--- config.mk ---
export PLATFORM = ihp-sg13g2
export DESIGN_NAME = prng_key_gen_flat
export DESIGN_NICKNAME = d
export VERILOG_FILES = /design/src/rtl/prng_key_gen_pkg.sv /design/src/rtl/prng_key_gen_if.sv /design/src/rtl/prng_key_gen_lfsr_jump.sv /design/src/rtl/prng_key_gen.sv /design/src/flat_wrapper.sv
export SDC_FILE = /design/constraint.sdc
export NUM_CORES = 1
export LEC_CHECK = 0
export ABC_CLOCK_PERIOD_IN_PS = 4480
export BUFFER_PORTS_ARGS = -buffer_cell sg13g2_buf_2
export CORE_MARGIN = 24
export CORE_UTILIZATION = 55
export CTS_CLUSTER_DIAMETER = 40
export DETAILED_ROUTE_END_ITERATION = 10
export PLACE_DENSITY_LB_ADDON = 0.25
export SYNTH_ARGS = -nofsm -noshare
export SYNTH_HDL_FRONTEND = slang
export SYNTH_SLANG_ARGS = --single-unit
--- constraint.sdc ---
create_clock -name clk -period 4.48 [get_ports clk]
set_clock_uncertainty 0.1 [all_clocks]
set_input_delay 0.672 -clock clk [delete_from_list [all_inputs] [get_ports clk]]
set_output_delay 0.672 -clock clk [all_outputs]
set_load 0.005 [all_outputs]
--- src/rtl/prng_key_gen_pkg.sv ---
// Shared types and constants for the word-serial ChaCha20 key generator.
package prng_pkg;

  typedef enum logic [1:0] {
    ST_IDLE  = 2'd0,
    ST_ARMED = 2'd1,
    ST_GEN   = 2'd2
  } prng_state_e;

  // Feedback mask for x^32+x^22+x^2+x+1 and the nonzero fallback state.
  localparam logic [31:0] DEF_TAPS         = 32'h8020_0003;
  localparam logic [31:0] DEF_SEED_DEFAULT = 32'h0000_0001;

  function automatic int idx_w(input int words);
    return (words <= 2) ? 1 : $clog2(words);
  endfunction

endpackage

--- src/rtl/prng_key_gen_if.sv ---
// Word-serial key stream: the generator drives the word, the consumer drives ready.
interface prng_key_gen_if
  import prng_pkg::*;
#(
  parameter int N     = 32,
  parameter int WORDS = 8
);
  localparam int IW = idx_w(WORDS);

  logic [N-1:0]  key_word;
  logic          key_valid;
  logic          key_ready;
  logic [IW-1:0] key_idx;
  logic          key_last;

  modport master (
    output key_word,
    output key_valid,
    output key_idx,
    output key_last,
    input  key_ready
  );

  modport slave (
    input  key_word,
    input  key_valid,
    input  key_idx,
    input  key_last,
    output key_ready
  );
endinterface

--- src/rtl/prng_key_gen_lfsr_jump.sv ---
// One N-step Galois LFSR jump with entropy injection into bit 0; never returns zero.
module lfsr_jump
  import prng_pkg::*;
#(
  parameter int           N            = 32,
  parameter logic [N-1:0] TAPS         = N'(DEF_TAPS),
  parameter logic [N-1:0] SEED_DEFAULT = N'(DEF_SEED_DEFAULT)
) (
  input  logic [N-1:0] i_state,
  input  logic         i_seed_bit,
  output logic [N-1:0] o_state
);

  logic [N-1:0] w_s;

  // Unrolled N shifts, then entropy XOR, then zero substitution.
  always_comb begin
    w_s = i_state;
    for (int k = 0; k < N; k++) begin
      w_s = {1'b0, w_s[N-1:1]} ^ (w_s[0] ? TAPS : {N{1'b0}});
    end
    w_s = w_s ^ {{(N-1){1'b0}}, i_seed_bit};
    if (w_s == {N{1'b0}}) begin
      o_state = SEED_DEFAULT;
    end else begin
      o_state = w_s;
    end
  end

endmodule

--- src/rtl/prng_key_gen.sv ---
// Key generator top: seed/arm/generate FSM, word index and key counters, LFSR register.
module prng_key_gen
  import prng_pkg::*;
#(
  parameter int           N            = 32,
  parameter int           WORDS        = 8,
  parameter logic [N-1:0] TAPS         = N'(DEF_TAPS),
  parameter logic [N-1:0] SEED_DEFAULT = N'(DEF_SEED_DEFAULT)
) (
  input  logic                  clk,
  input  logic                  rst,
  input  logic                  start,
  input  logic [N-1:0]          seed_load,
  input  logic                  seed_bit,
  input  logic                  req,
  input  logic                  cont_mode,
  prng_key_gen_if.master        key_if,
  output logic                  ready,
  output logic                  busy,
  output logic [15:0]           key_count
);

  localparam int            IW       = idx_w(WORDS);
  localparam logic [IW-1:0] IDX_LAST = IW'(WORDS - 1);

  prng_state_e   r_state;
  logic [N-1:0]  r_lfsr;
  logic [IW-1:0] r_idx;
  logic [15:0]   r_count;
  logic          r_ready;
  logic          r_valid;

  prng_state_e   w_state_nxt;
  logic [N-1:0]  w_lfsr_nxt;
  logic [IW-1:0] w_idx_nxt;
  logic [15:0]   w_count_nxt;
  logic          w_ready_nxt;
  logic [N-1:0]  w_jump;
  logic          w_fire;
  logic          w_last;

  lfsr_jump #(
    .N            (N),
    .TAPS         (TAPS),
    .SEED_DEFAULT (SEED_DEFAULT)
  ) u_jump (
    .i_state    (r_lfsr),
    .i_seed_bit (seed_bit),
    .o_state    (w_jump)
  );

  assign w_fire = r_valid && key_if.key_ready;
  assign w_last = (r_idx == IDX_LAST);

  // Next-state logic; start overrides everything, including a pending handshake.
  always_comb begin
    w_state_nxt = r_state;
    w_lfsr_nxt  = r_lfsr;
    w_idx_nxt   = r_idx;
    w_count_nxt = r_count;
    w_ready_nxt = r_ready;
    if (start) begin
      w_state_nxt = ST_ARMED;
      w_lfsr_nxt  = (seed_load == {N{1'b0}}) ? SEED_DEFAULT : seed_load;
      w_idx_nxt   = {IW{1'b0}};
      w_ready_nxt = 1'b1;
    end else begin
      case (r_state)
        ST_IDLE: begin
          w_state_nxt = ST_IDLE;
        end
        ST_ARMED: begin
          if (req || cont_mode) begin
            w_state_nxt = ST_GEN;
          end else begin
            w_state_nxt = ST_ARMED;
          end
        end
        ST_GEN: begin
          if (w_fire) begin
            w_lfsr_nxt = w_jump;
            if (w_last) begin
              w_idx_nxt   = {IW{1'b0}};
              w_count_nxt = r_count + 16'd1;
              w_state_nxt = cont_mode ? ST_GEN : ST_ARMED;
            end else begin
              w_idx_nxt   = r_idx + IW'(1);
              w_state_nxt = ST_GEN;
            end
          end else begin
            w_state_nxt = ST_GEN;
          end
        end
        default: begin
          w_state_nxt = ST_IDLE;
        end
      endcase
    end
  end

  // State and datapath registers; key_valid is registered from the next state.
  always_ff @(posedge clk) begin
    if (rst) begin
      r_state <= ST_IDLE;
      r_lfsr  <= {N{1'b0}};
      r_idx   <= {IW{1'b0}};
      r_count <= 16'd0;
      r_ready <= 1'b0;
      r_valid <= 1'b0;
    end else begin
      r_state <= w_state_nxt;
      r_lfsr  <= w_lfsr_nxt;
      r_idx   <= w_idx_nxt;
      r_count <= w_count_nxt;
      r_ready <= w_ready_nxt;
      r_valid <= (w_state_nxt == ST_GEN);
    end
  end

  assign key_if.key_word  = r_lfsr;
  assign key_if.key_valid = r_valid;
  assign key_if.key_idx   = r_idx;
  assign key_if.key_last  = r_valid && w_last;
  assign ready            = r_ready;
  assign busy             = r_valid;
  assign key_count        = r_count;

endmodule
--- src/flat_wrapper.sv ---
// flat-port wrapper written by rule: the top's interface ports become plain ports
module prng_key_gen_flat import prng_pkg::*;
#(
  parameter int           N            = 32,
  parameter int           WORDS        = 8,
  parameter logic [N-1:0] TAPS         = N'(DEF_TAPS),
  parameter logic [N-1:0] SEED_DEFAULT = N'(DEF_SEED_DEFAULT)
)
  (clk, rst, start, seed_load, seed_bit, req, cont_mode, ready, busy, key_count, key_if_key_word, key_if_key_valid, key_if_key_idx, key_if_key_last, key_if_key_ready);
  prng_key_gen_if #(.N(N), .WORDS(WORDS)) key_if_i ();
  input  logic clk;
  input  logic rst;
  input  logic start;
  input  logic [N-1:0] seed_load;
  input  logic seed_bit;
  input  logic req;
  input  logic cont_mode;
  output logic ready;
  output logic busy;
  output logic [15:0] key_count;
  output wire logic [$bits(key_if_i.key_word)-1:0] key_if_key_word;
  output wire logic [$bits(key_if_i.key_valid)-1:0] key_if_key_valid;
  output wire logic [$bits(key_if_i.key_idx)-1:0] key_if_key_idx;
  output wire logic [$bits(key_if_i.key_last)-1:0] key_if_key_last;
  input wire logic [$bits(key_if_i.key_ready)-1:0] key_if_key_ready;
  assign key_if_key_word = key_if_i.key_word;
  assign key_if_key_valid = key_if_i.key_valid;
  assign key_if_key_idx = key_if_i.key_idx;
  assign key_if_key_last = key_if_i.key_last;
  assign key_if_i.key_ready = key_if_key_ready;
  prng_key_gen #(.N(N), .WORDS(WORDS), .TAPS(TAPS), .SEED_DEFAULT(SEED_DEFAULT)) u_core (.clk(clk), .rst(rst), .start(start), .seed_load(seed_load), .seed_bit(seed_bit), .req(req), .cont_mode(cont_mode), .key_if(key_if_i), .ready(ready), .busy(busy), .key_count(key_count));
endmodule
### After elaboration in Yosys (flattened, before gate mapping)

Index checks and enable logic that the tools add are counted.

| word-level totals | value |
|---|---|
| bits in registers | 55 |
| input bits | 39 |
| output and inout bits | 55 |
| logic and storage cells | 101 |

| cells by class | value |
|---|---|
| add/sub/neg operators | 2 |
| eq/ne operators | 4 |
| multiplexer cells | 44 |
| bitwise logic cells | 34 |
| reductions and logical operators | 11 |

Operator list:

| operator | number |
|---|---|
| two-way mux 32 bit | 37 |
| bitwise XOR 31 x 32 -> 32 bit | 32 |
| zero test 32 bit | 2 |
| bitwise XOR 32 x 1 -> 32 bit | 1 |
| adder 16 x 1 -> 16 bit, second input constant | 1 |
| two-way mux 2 bit | 5 |
| == test 2 bit, second input constant | 2 |
| case mux 2 bit (2 select lines) | 1 |
| AND reduction 2 bit | 2 |
| AND reduction 4 bit | 1 |
| nonzero test 2 bit | 2 |
| adder 3 x 1 -> 3 bit, second input constant | 1 |
| == test 3 bit, second input constant | 1 |
| two-way mux 3 bit | 1 |
| == test 2 x 1 -> 1 bit, second input constant | 1 |
| logical AND 1 bit | 2 |
| OR reduction 2 bit | 1 |
| logical OR 1 bit | 1 |
| NOT 1 bit | 1 |

### Logic depth before layout (Yosys ltp)

Gate-level depths: netlist (run 1).

| logic depth | value |
|---|---|
| depth in word-level cells | 70 |
| depth in mapped cells | 14 |
| depth with buffers taken out | 10 |

### Hierarchy

From an unflattened synthesis (run 1), not the netlist that was laid out.

| unflattened totals | value |
|---|---|
| cell total of the unflattened synthesis | 481 |
| area, all modules | 7547.8 um2 |

Modules (own cells, without submodules):

| module | instances | cells each | area an instance (um2) | seq. area each (um2) |
|---|---|---|---|---|
| prng_key_gen | 1 | 315 | 5354.3 | 2645.4 |
| lfsr_jump | 1 | 166 | 2193.6 | 0.0 |

### Least setup slack after synthesis (run 1)

Ideal clock, no wire load.

| path | value |
|---|---|
| path kind | input to register |
| start | in key_if_key_ready |
| end | reg u_core.r_count[15], in the netlist u_core.key_count[15] |
| setup time | 0.122 ns |
| arrival | 2.179 ns |
| data required time | 4.258 ns |
| slack | 2.079 ns |
| cell stages on the path | 13 |
| buffers on the path | 3 |
| path through | nand3b_1 -> buf_1 -> nand2b_1 -> buf_1 -> nor4_2 -> and4_1 -> nand3_1 -> nor2_1 -> and2_1 -> buf_1 -> nand4_1 -> xor2_1 -> nor2_1 |

| on the way | value |
|---|---|
| cells in the longest elaborated chain, start to end | 2 |

Ends and longest elaborated chain:

| what | RTL line | RTL |
|---|---|---|
| from (decl) | flat_wrapper.sv:25 | `input wire logic [$bits(key_if_i.key_ready)-1:0] key_if_key_ready;` |
| logical AND 1 bit | prng_key_gen.sv:52 | `assign w_fire = r_valid && key_if.key_ready;` |
| AND reduction 4 bit (no line) | n/a |  |
| to (signal assigned) | prng_key_gen.sv:114 | `r_count <= w_count_nxt;` |
| to (decl) | prng_key_gen.sv:29 | `logic [15:0] r_count;` |

No other way between the ends.
A chain may end at the register's enable or synchronous reset.

### Worst setup path in the final report (run 1)

| path | value |
|---|---|
| start | reg u_core.r_lfsr[0], in the netlist u_core.key_if.key_word[0] |
| end | reg u_core.r_lfsr[21], in the netlist u_core.key_if.key_word[21] |

| on the way | value |
|---|---|
| cells in the longest elaborated chain, start to end | 70 |

Ends and longest elaborated chain:

| what | RTL line | RTL |
|---|---|---|
| from (decl) | prng_key_gen.sv:27 | `logic [N-1:0] r_lfsr;` |
| from (signal assigned) | prng_key_gen.sv:105 | `r_lfsr <= {N{1'b0}};` |
| from (signal assigned) | prng_key_gen.sv:112 | `r_lfsr <= w_lfsr_nxt;` |
| two-way mux 32 bit * | prng_key_gen_lfsr_jump.sv:20 | `w_s = {1'b0, w_s[N-1:1]} ^ (w_s[0] ? TAPS : {N{1'b0}});` |
| bitwise XOR 31 x 32 -> 32 bit * | prng_key_gen_lfsr_jump.sv:20 |  |
| two-way mux 32 bit | prng_key_gen_lfsr_jump.sv:20 |  |
| bitwise XOR 31 x 32 -> 32 bit * | prng_key_gen_lfsr_jump.sv:20 |  |
| two-way mux 32 bit | prng_key_gen_lfsr_jump.sv:20 |  |
| bitwise XOR 31 x 32 -> 32 bit * | prng_key_gen_lfsr_jump.sv:20 |  |
| two-way mux 32 bit | prng_key_gen_lfsr_jump.sv:20 |  |
| bitwise XOR 31 x 32 -> 32 bit * | prng_key_gen_lfsr_jump.sv:20 |  |
| [54 not listed] | n/a |  |
| two-way mux 32 bit | prng_key_gen_lfsr_jump.sv:20 |  |
| bitwise XOR 31 x 32 -> 32 bit * | prng_key_gen_lfsr_jump.sv:20 |  |
| bitwise XOR 32 x 1 -> 32 bit * | prng_key_gen_lfsr_jump.sv:22 | `w_s = w_s ^ {{(N-1){1'b0}}, i_seed_bit};` |
| zero test 32 bit | prng_key_gen_lfsr_jump.sv:23 | `if (w_s == {N{1'b0}}) begin` |
| two-way mux 32 bit * | prng_key_gen_lfsr_jump.sv:23 |  |
| two-way mux 32 bit * | prng_key_gen.sv:80 | `if (w_fire) begin` |
| two-way mux 32 bit * | prng_key_gen.sv:68 | `case (r_state)` |
| two-way mux 32 bit * | prng_key_gen.sv:62 | `if (start) begin` |

Every way passes the cells marked *; elsewhere a longest branch is shown, timed or not. The select of a mux whose other input is x is not followed.

==> results.sh, run 1 <==
export IMPL_tns_ns=0
export IMPL_drv_fanout=0
export IMPL_grt_util_all_layers_pct=8.551
export IMPL_clockBufferDepth=2
export IMPL_first_pass_iters=4
export IMPL_synth_xor_area_share_pct=27.95
export IMPL_antenna_found_initial=0
export IMPL_fp_row_count=30
export IMPL_crit_chain="xnor2_1, xnor2_1, xor2_1, xnor2_1, xnor2_1, xnor2_1, xnor2_1, xnor2_1, or2_2, a221oi_1"
export IMPL_synthSimpleGateAreaFrac_pct=20.49
export IMPL_crit_fanout=8
export IMPL_synth_compound_area_share_pct=8.698
export IMPL_synth_top_cell_by_area="dfrbpq_1"
export IMPL_wirelength_mm=17.44
export IMPL_fin_crit_sh_pct=66.45
export IMPL_gp_congestion=0.5157
export IMPL_cts_root_buffer="buf_4"
export IMPL_cp_arrival_ns=2.97
export IMPL_critPathKind="reg -> reg"
export IMPL_vias=3833
export IMPL_post_cts_setup_buffers=0
export IMPL_insertion_delay_ns=0.23
export IMPL_slew_headroom_pct=79.06
export IMPL_p_per_area_nw_per_um2=215.9
export IMPL_crit_slowest_cell="xor2_1"
export IMPL_synth_area_leaders="dfrbpq_1, xnor2_1, xor2_1, nand2_1, a21oi_1"
export IMPL_synth_top_area_share_pct=34.19
export IMPL_gr_total_overflow=0
export IMPL_end_kind="flip-flop"
export IMPL_tightest_slew_ns=0.5250
export IMPL_wl_per_cell_um=25.91
export IMPL_timing_fmax_ghz=0.3359
export IMPL_die_area_um2=27760
export IMPL_maxCapViolations=0
export IMPL_cts_tree="done"
export IMPL_final_cell_mix="xnor2_1, buf_2, nand2_1"
export IMPL_seq_area_frac_synth_pct=34.19
export IMPL_yosysUniqueCellTypes=35
export IMPL_finalHoldViolCount=0
export IMPL_dp_hpwl_mm=14.73
export IMPL_cts_sinks=54
export IMPL_ys_warn_count=1
export IMPL_syn_avg_cell_area_um2=14.82
export IMPL_nFillCells=728
export IMPL_final_nets=712
export IMPL_netlist_instances=522
export IMPL_crit_path_max_incr_delay_ns=0.41
export IMPL_setup_violations=0
export IMPL_postCtsResizedCells=0
export IMPL_status="complete, no violations"
export IMPL_fp_dieH_um=166.6
export IMPL_crit_required_ns=4.47
export IMPL_dr_first_iter_drc_count=262
export IMPL_hold_class="reg -> reg"
export IMPL_ios=94
export IMPL_syn2layout_area_growth_pct=15.78
export IMPL_cts_reportedPaths_clkPinSlew_ns=0.05
export IMPL_htree_levels=3
export IMPL_synth_cell_area_um2=7738
export IMPL_synth_comb_area_leader="XOR/XNOR gates"
export IMPL_grt_max_degree=9
export IMPL_tapCellCount=0
export IMPL_diodes=0
export IMPL_die_w_um=166.6
export IMPL_start_util_pct=57.56
export IMPL_rsz0062_at_grt="no"
export IMPL_antenna_left=0
export IMPL_final_common_cell="xnor2_1"
export IMPL_post_route_cells_drive_above_1_share_pct=16.20
export IMPL_start_kind="flip-flop"
export IMPL_cts_buffers=9
export IMPL_grt_pass1_vias=3991
export IMPL_place_port_buffers=93
export IMPL_leakage_nw=316.4
export IMPL_via_per_inst=5.695
export IMPL_synthMuxAreaShare_pct=2.907
export IMPL_ir_drop_uv=6874
export IMPL_cp_common_cell="xnor2_1"
export IMPL_grt_pass1_wl_mm=27.48
export IMPL_route_detailed_drc=0
export IMPL_ys_seq_elements=54
export IMPL_cts_hold_buffers=0
export IMPL_finalMaxSlewViolations=0
export IMPL_holdWs_ns=0.2047
export IMPL_core_area_um2=13440
export IMPL_fin_crit_ns=2.977
==> registers in the layout, indices dropped and copies added, names as in the netlist <==
name,count
u_core.r_state,1
u_core.key_count,16
u_core.key_if.key_idx,3
u_core.key_if.key_word,32
u_core.ready,1
u_core.busy,1
==> stage by stage <==
step	power (mW)	instance area [um2]	utilization (%)	cells	setup slack, ns
2_1_floorplan	1.585	8123	-	575	2.079
3_3_place_gp	1.713	8818	65.59	662	1.768
3_5_place_dp	1.743	8818	65.59	662	1.574
4_1_cts	1.929	8960	66.64	673	1.555
5_1_grt	2.047	8960	66.64	673	1.293
6_report	1.934	8960	66.64	673	1.503
==> synthesized netlist by cell type (all sizes together) <==
library cell,n
a21o,2
a21oi,40
a221oi,2
a22oi,1
and2,11
and3,2
and4,2
buf,37
dfrbpq,54
inv,12
mux2,12
nand2,67
nand2b,4
nand3,9
nand3b,1
nand4,9
nor2,37
nor2b,5
nor3,16
nor4,14
o21ai,27
or2,4
or3,3
or4,1
tiehi,1
xnor2,115
xor2,34
==> path summary, 6_finish.rpt <==
check                                  from                          to  slack, ns  cells after the start
hold / removal                 u_core.ready                u_core.ready       0.20                      2
setup / recovery  u_core.key_if.key_word[0]  u_core.key_if.key_word[21]       1.50                     10
hold reg to reg                u_core.ready                u_core.ready       0.20                      2
setup reg to reg  u_core.key_if.key_word[0]  u_core.key_if.key_word[21]       1.50                     10
==> worst max-delay path: cells and delay by family (launching register included) <==
family,cells,cell delay (ns)
DFF,1,0.32
xor gates and xnor gates,8,2.12
AOI/OAI and AO/OA,1,0.12
and+or+nand+nor,1,0.16
==> power breakdown <==
group          internal, mW  switching, mW  total [mW]
Combinational         0.463          0.597        1.06
Clock                0.0757          0.106       0.182
Sequential            0.673         0.0196       0.692
Total                  1.21          0.723        1.93
==> final cells by class <==
type	count	area (um2)	area share [%]
Multi-Input combinational cell	418	4647	51.86
Sequential cell	54	2645	29.53
Timing Repair Buffer	124	1069	11.93
Tie cell	54	391.9	4.374
Clock buffer	9	130.6	1.458
Inverter	12	65.32	0.7290
Clock inverter	2	10.89	0.1215
==> per-layer routing <==
layer   up-vias  routed length (um)  track usage (%)
Metal5        -                  59                0
Metal4        5                 984           0.3510
Metal3      115                7149            12.60
Metal2     1709                9248            22.42
Metal1     2004                   -                -
==> cells by family (layout without fill, tap and decap cells) <==
| logic type | after synthesis | in the layout |
|---|---|---|
| simple gates | 185 | 185 |
| mux | 12 | 12 |
| compound gates | 72 | 72 |
| buf+inv | 49 | 147 |
| other cells | 1 | 54 |
| xor+xnor | 149 | 149 |
| flops | 54 | 54 |
Power figures use the tool's default switching activity.
==> run 2: changes to the inputs <==
- ABC_CLOCK_PERIOD_IN_PS: 4480 -> 3100
- clock period: 4.48 -> 3.1 ns (I/O delays scaled with it)
==> run 2 against run 1 <==
Worst hold slack worse by 0.0020 ns. Maximum frequency is 9.3% higher. Critical endpoint is now u_core.key_if.key_word[16]. Sequential share of layout area decreased by 0.095 points. Register-to-register slack worse by 1.1 ns.
==> results.sh, run 2 (synthesis results as in run 1) <==
export IMPL_cts_root_buffer="buf_4"
export IMPL_slew_headroom_pct=83.37
export IMPL_cts_tree="done"
export IMPL_dr_first_iter_drc_count=321
export IMPL_start_kind="flip-flop"
export IMPL_post_route_cells_drive_above_1_share_pct=16.10
export IMPL_rsz0062_at_grt="no"
export IMPL_vias=3907
export IMPL_p_clk_share_pct=9.2
export IMPL_cts_buffers=9
export IMPL_wl_per_cell_um=26.41
export IMPL_tightest_slew_ns=0.4170
export IMPL_topRoutingLayerUsed="Metal5"
export IMPL_grt_pass1_wl_mm=27.66
export IMPL_fin_crit_sh_pct=87.90
export IMPL_cts_sinks=54
export IMPL_power_switching_mw=1.072
export IMPL_layout_setup_ws_ns=0.3751
export IMPL_antenna_found_initial=0
export IMPL_hold_class="reg -> reg"
export IMPL_crit_required_ns=3.12
export IMPL_die_area_um2=27760
export IMPL_p_per_area_nw_per_um2=315.2
export IMPL_leakage_nw=318.4
export IMPL_place_port_buffers=93
export IMPL_core_area_um2=13440
export IMPL_largest_reg_flops=32
export IMPL_cp_common_cell="xnor2_1"
export IMPL_fp_row_count=30
export IMPL_seqPwrFrac_pct=35.3
export IMPL_end_kind="flip-flop"
export IMPL_diodes=0
export IMPL_postCtsResizedCells=0
export IMPL_grt_max_degree=9
export IMPL_intPower_mw=1.762
export IMPL_htree_levels=3
export IMPL_gr_total_overflow=0
export IMPL_route_detailed_drc=0
export IMPL_drv_fanout=0
export IMPL_tapCellCount=0
export IMPL_setup_violations=0
export IMPL_antenna_left=0
export IMPL_first_pass_iters=4
export IMPL_post_cts_setup_buffers=0
export IMPL_timing_fmax_ghz=0.3670
export IMPL_crit_slowest_cell="xnor2_1"
export IMPL_ir_drop_uv=5834
export IMPL_cp_arrival_ns=2.74
export IMPL_gp_congestion=0.5041
export IMPL_switching_share_pct=37.82
export IMPL_die_w_um=166.6
export IMPL_combPwrFrac_pct=55.4
export IMPL_insertion_delay_ns=0.23
export IMPL_finalMaxSlewViolations=0
export IMPL_final_common_cell="xnor2_1"
export IMPL_maxCapViolations=0
export IMPL_critPathKind="reg -> reg"
export IMPL_tns_ns=0
export IMPL_dp_worst_setup_slack_ns=0.4463
export IMPL_metal3_length_mm=7.310
export IMPL_final_nets=716
export IMPL_crit_path_max_incr_delay_ns=0.42
export IMPL_start_util_pct=57.56
export IMPL_ios=94
export IMPL_final_cell_mix="xnor2_1, buf_2, nand2_1"
export IMPL_syn2layout_area_growth_pct=16.15
export IMPL_cts_reportedPaths_clkPinSlew_ns=0.06
export IMPL_clockBufferDepth=2
export IMPL_ff2ff_setup_slack_ns=0.38
export IMPL_fp_dieH_um=166.6
export IMPL_wirelength_mm=17.88
export IMPL_metal2Wirelength_mm=9.744
export IMPL_cts_hold_buffers=0
export IMPL_grt_util_all_layers_pct=8.639
export IMPL_dr_wl_metal4_um=820
export IMPL_fin_crit_ns=2.725
export IMPL_status="complete, no violations"
export IMPL_dp_hpwl_mm=15.04
export IMPL_via_per_inst=5.771
export IMPL_crit_fanout=7
export IMPL_crit_chain="xor2_1, xnor2_1, xnor2_1, xnor2_1, xnor2_1, xnor2_1, buf_1, xnor2_1, mux2_1, xnor2_1, a21oi_1"
export IMPL_finalHoldViolCount=0
export IMPL_grt_pass1_vias=3969
run 2: changes by cell type in the layout (fill, tap and decap cells not counted), sizes merged:
| cell | previous run | this run |
|---|---|---|
| buf | 133 | 137 |
run 2: layout make-up:
class / count / area (um2)
tie: 54 / 391.9
clock buffer: 9 / 130.6
sequential: 54 / 2645
multi-input combinational: 418 / 4647
timing repair buffer: 128 / 1098
clock inverter: 2 / 10.89
inverter: 12 / 65.32
fill: 711 / 4456
run 2: per-stage QoR:
stage               area (um2)  hold slack, ns  utilization (%)  power (mW)  std cells
finish                    8989          0.2027            66.86       2.834        677
global route              8989          0.2402            66.86       2.980        677
CTS                       8989          0.2047            66.86       2.820        677
detailed placement        8847          0.1898            65.80       2.556        666
global placement          8847          0.1854            65.80       2.501        666
floorplan                 8123          0.1776                -       2.290        575
run 2: final timing paths:
check | end | from | cells past startpoint
max | u_core.key_if.key_word[16] | u_core.key_if.key_word[3] | 11
min | u_core.ready | u_core.ready | 2
max reg2reg | u_core.key_if.key_word[16] | u_core.key_if.key_word[3] | 11
min reg2reg | u_core.ready | u_core.ready | 2
run 2: worst max-delay path: cells and delay by family, from the launching register on:
kind	cells	cell delay, ns
multiplexers	1	0.22
buffers and inverters	1	0.21
flip-flops	1	0.28
XOR/XNOR	8	1.74
AO/OA/AOI/OAI	1	0.07
run 2: power groups by stage:
stage	clock network (mW)	registers (mW)	logic [mW]
after global routing	0.295	1.00	1.68
after global placement	0	1.01	1.49
after floorplan	0	1.00	1.29
after CTS	0.269	1.00	1.55
final	0.261	1.00	1.57
after detailed placement	0	1.02	1.54
run 2: routing by layer:
layer	up-vias	GRT usage, %
Metal3	118	12.70
Metal4	2	0.2074
Metal5	-	0
Metal2	1772	22.83
Metal1	2015	-
==> run 3: changes to the inputs <==
- ABC_AREA: default -> 1
==> run 3 against run 2 <==
The flow now finishes with violations (negative setup slack). Wire length decreased by 1.9%. Count of clock-buffer cells in the layout increased by 5. Maximum frequency decreased by 28%. Sequential share of layout area increased by 0.25 points. Flip-flop and latch count unchanged. Utilization increased by 9.9 points. Final cell count increased by 10%. Largest power group unchanged.
==> results.sh, run 3 <==
export IMPL_gp_congestion=0.5206
export IMPL_die_w_um=158.0
export IMPL_worst_path_buf_inv=4
export IMPL_fin_crit_ns=3.776
export IMPL_synth_main_ff_cell="dfrbpq_1"
export IMPL_largest_reg_flops=32
export IMPL_p_per_area_nw_per_um2=429.0
export IMPL_place_port_buffers=93
export IMPL_diodes=0
export IMPL_cts_buffers=9
export IMPL_grt_pass1_wl_mm=26.14
export IMPL_fp_dieH_um=158.0
export IMPL_core_area_um2=11630
export IMPL_synth_xor_area_share_pct=10.25
export IMPL_synth_comb_area_leader="simple AND/OR/NAND/NOR gates"
export IMPL_drv_fanout=0
export IMPL_syn2layout_area_growth_pct=34.03
export IMPL_synth_common_cells="nand2_1, dfrbpq_1, nand3_1, inv_1, nor2_1"
export IMPL_rsz0062_at_grt="yes"
export IMPL_placed_cell_area_um2=8432
export IMPL_synth_top_area_share_pct=39.73
export IMPL_yosys_cell_count_top_type="nand2_1"
export IMPL_wirelength_mm=17.54
export IMPL_cts_reportedPaths_clkPinSlew_ns=0.05
export IMPL_crit_fanout=4
export IMPL_crit_slowest_cell="dfrbpq_2"
export IMPL_cp_arrival_ns=3.80
export IMPL_status="finished, violations left"
export IMPL_synthMuxAreaShare_pct=0
export IMPL_grt_pass1_vias=4030
export IMPL_setup_violations=16
export IMPL_ys_warn_count=1
export IMPL_final_nets=782
export IMPL_gr_total_overflow=0
export IMPL_dp_hpwl_mm=14.37
export IMPL_die_area_um2=24970
export IMPL_cpLargestDelayFamily="simple AND/OR/NAND/NOR gates"
export IMPL_route_detailed_drc=0
export IMPL_grt_max_degree=9
export IMPL_cts_tree="done"
export IMPL_timing_fmax_ghz=0.2649
export IMPL_grt_util_all_layers_pct=9.377
export IMPL_finalMaxSlewViolations=0
export IMPL_tapCellCount=0
export IMPL_post_route_cells_drive_above_1_share_pct=25.27
export IMPL_first_pass_iters=5
export IMPL_clockBufferDepth=2
export IMPL_start_util_pct=57.24
export IMPL_via_per_inst=5.667
export IMPL_yosysUniqueCellTypes=28
export IMPL_synth_compound_area_share_pct=12.11
export IMPL_tightest_slew_ns=0.2680
export IMPL_netlist_instances=490
export IMPL_synth_area_leaders="dfrbpq_1, nand2_1, nand3_1, xnor2_1, a22oi_1"
export IMPL_seqCellArea_um2=2649
export IMPL_end_kind="flip-flop"
export IMPL_synth_top_cell_by_area="dfrbpq_1"
export IMPL_vias=4239
export IMPL_synth_cell_area_um2=6659
export IMPL_leakage_nw=222.0
export IMPL_start_kind="flip-flop"
export IMPL_cts_sinks=54
export IMPL_hold_class="reg -> reg"
export IMPL_ios=94
export IMPL_antenna_found_initial=0
export IMPL_htree_levels=3
export IMPL_fin_area_um2=8925
export IMPL_multi_input_area_um2=3665
export IMPL_slew_headroom_pct=89.31
export IMPL_maxCapViolations=0
export IMPL_fin_crit_sh_pct=121.8
export IMPL_insertion_delay_ns=0.25
export IMPL_holdWs_ns=0.2252
export IMPL_wl_per_cell_um=23.45
export IMPL_violations="negative setup slack"
export IMPL_finalHoldViolCount=0
export IMPL_ys_seq_elements=54
export IMPL_nFillCells=528
export IMPL_crit_path_max_incr_delay_ns=0.22
export IMPL_synthSimpleGateAreaFrac_pct=30.69
export IMPL_layout_setup_ws_ns=-0.6755
export IMPL_crit_required_ns=3.12
export IMPL_dp_worst_setup_slack_ns=-0.6872
export IMPL_cts_hold_buffers=0
export IMPL_ir_drop_uv=11220
export IMPL_cts_root_buffer="buf_4"
export IMPL_dr_first_iter_drc_count=386
export IMPL_seq_area_frac_synth_pct=39.73
export IMPL_final_common_cell="buf_1"
export IMPL_syn_avg_cell_area_um2=13.59
export IMPL_critPathKind="reg -> reg"
export IMPL_antenna_left=0
export IMPL_final_cell_mix="buf_1, buf_2, tiehi"
export IMPL_fp_row_count=28
-- run 3: final timing paths --
kind              slack, ns                        end  cells past startpoint                      start
setup reg to reg      -0.68  u_core.key_if.key_word[0]                     39  u_core.key_if.key_word[1]
setup / recovery      -0.68  u_core.key_if.key_word[0]                     39  u_core.key_if.key_word[1]
hold / removal         0.23               u_core.ready                      2               u_core.ready
hold reg to reg        0.23               u_core.ready                      2               u_core.ready
-- run 3: report_power, final --
| group | switching, mW | total (mW) | internal [mW] |
|---|---|---|---|
| Sequential | 0.0214 | 1.00 | 0.978 |
| Clock | 0.162 | 0.289 | 0.127 |
| Combinational | 1.43 | 2.54 | 1.11 |
-- run 3: through the flow --
stage	std cells	total power [mW]	util, %	setup TNS [ns]
after CTS	738	3.523	75.00	-4.487
after detailed placement	714	3.143	72.47	-6.697
after global routing	748	4.048	76.72	-12.02
final	748	3.829	76.72	-6.796
after global placement	714	3.090	72.47	-2.446
after floorplan	543	2.351	-	-2.501
-- run 3: kinds of logic after synthesis --
family | count (synthesis)
buffers and inverters | 72
AOI/OAI and AO/OA | 80
other | 1
DFF | 54
xor gates and xnor gates | 47
and+or+nand+nor | 236
-- run 3: tightest hold or removal path, stage by stage, from the launching register on --
cell and delay [ns]:
dfrbpq_1 0.19, inv_1 0.04, a21oi_1 0.06
-- run 3: per-layer routing --
| layer | wire length (um) | track usage, % |
|---|---|---|
| Metal2 | 9357 | 25.42 |
| Metal5 | 0 | 0 |
| Metal4 | 1159 | 0.1853 |
| Metal3 | 7020 | 13.34 |
-- run 3: area by class of cell --
class / count / area share [%]
Clock buffer: 14 / 1.870
Clock inverter: 2 / 0.1220
Tie cell: 54 / 4.391
Timing Repair Buffer: 206 / 19.35
Sequential cell: 54 / 29.68
Multi-Input combinational cell: 363 / 41.07
Inverter: 55 / 3.517
-- run 3: repair_timing --
| action | 4_1_cts | 5_1_grt |
|---|---|---|
| gates resized for setup | 13 | 30 |
| pin swaps | 27 | 25 |
| endpoints found under the setup margin | 17 | 20 |
| setup buffers | 8 | 15 |
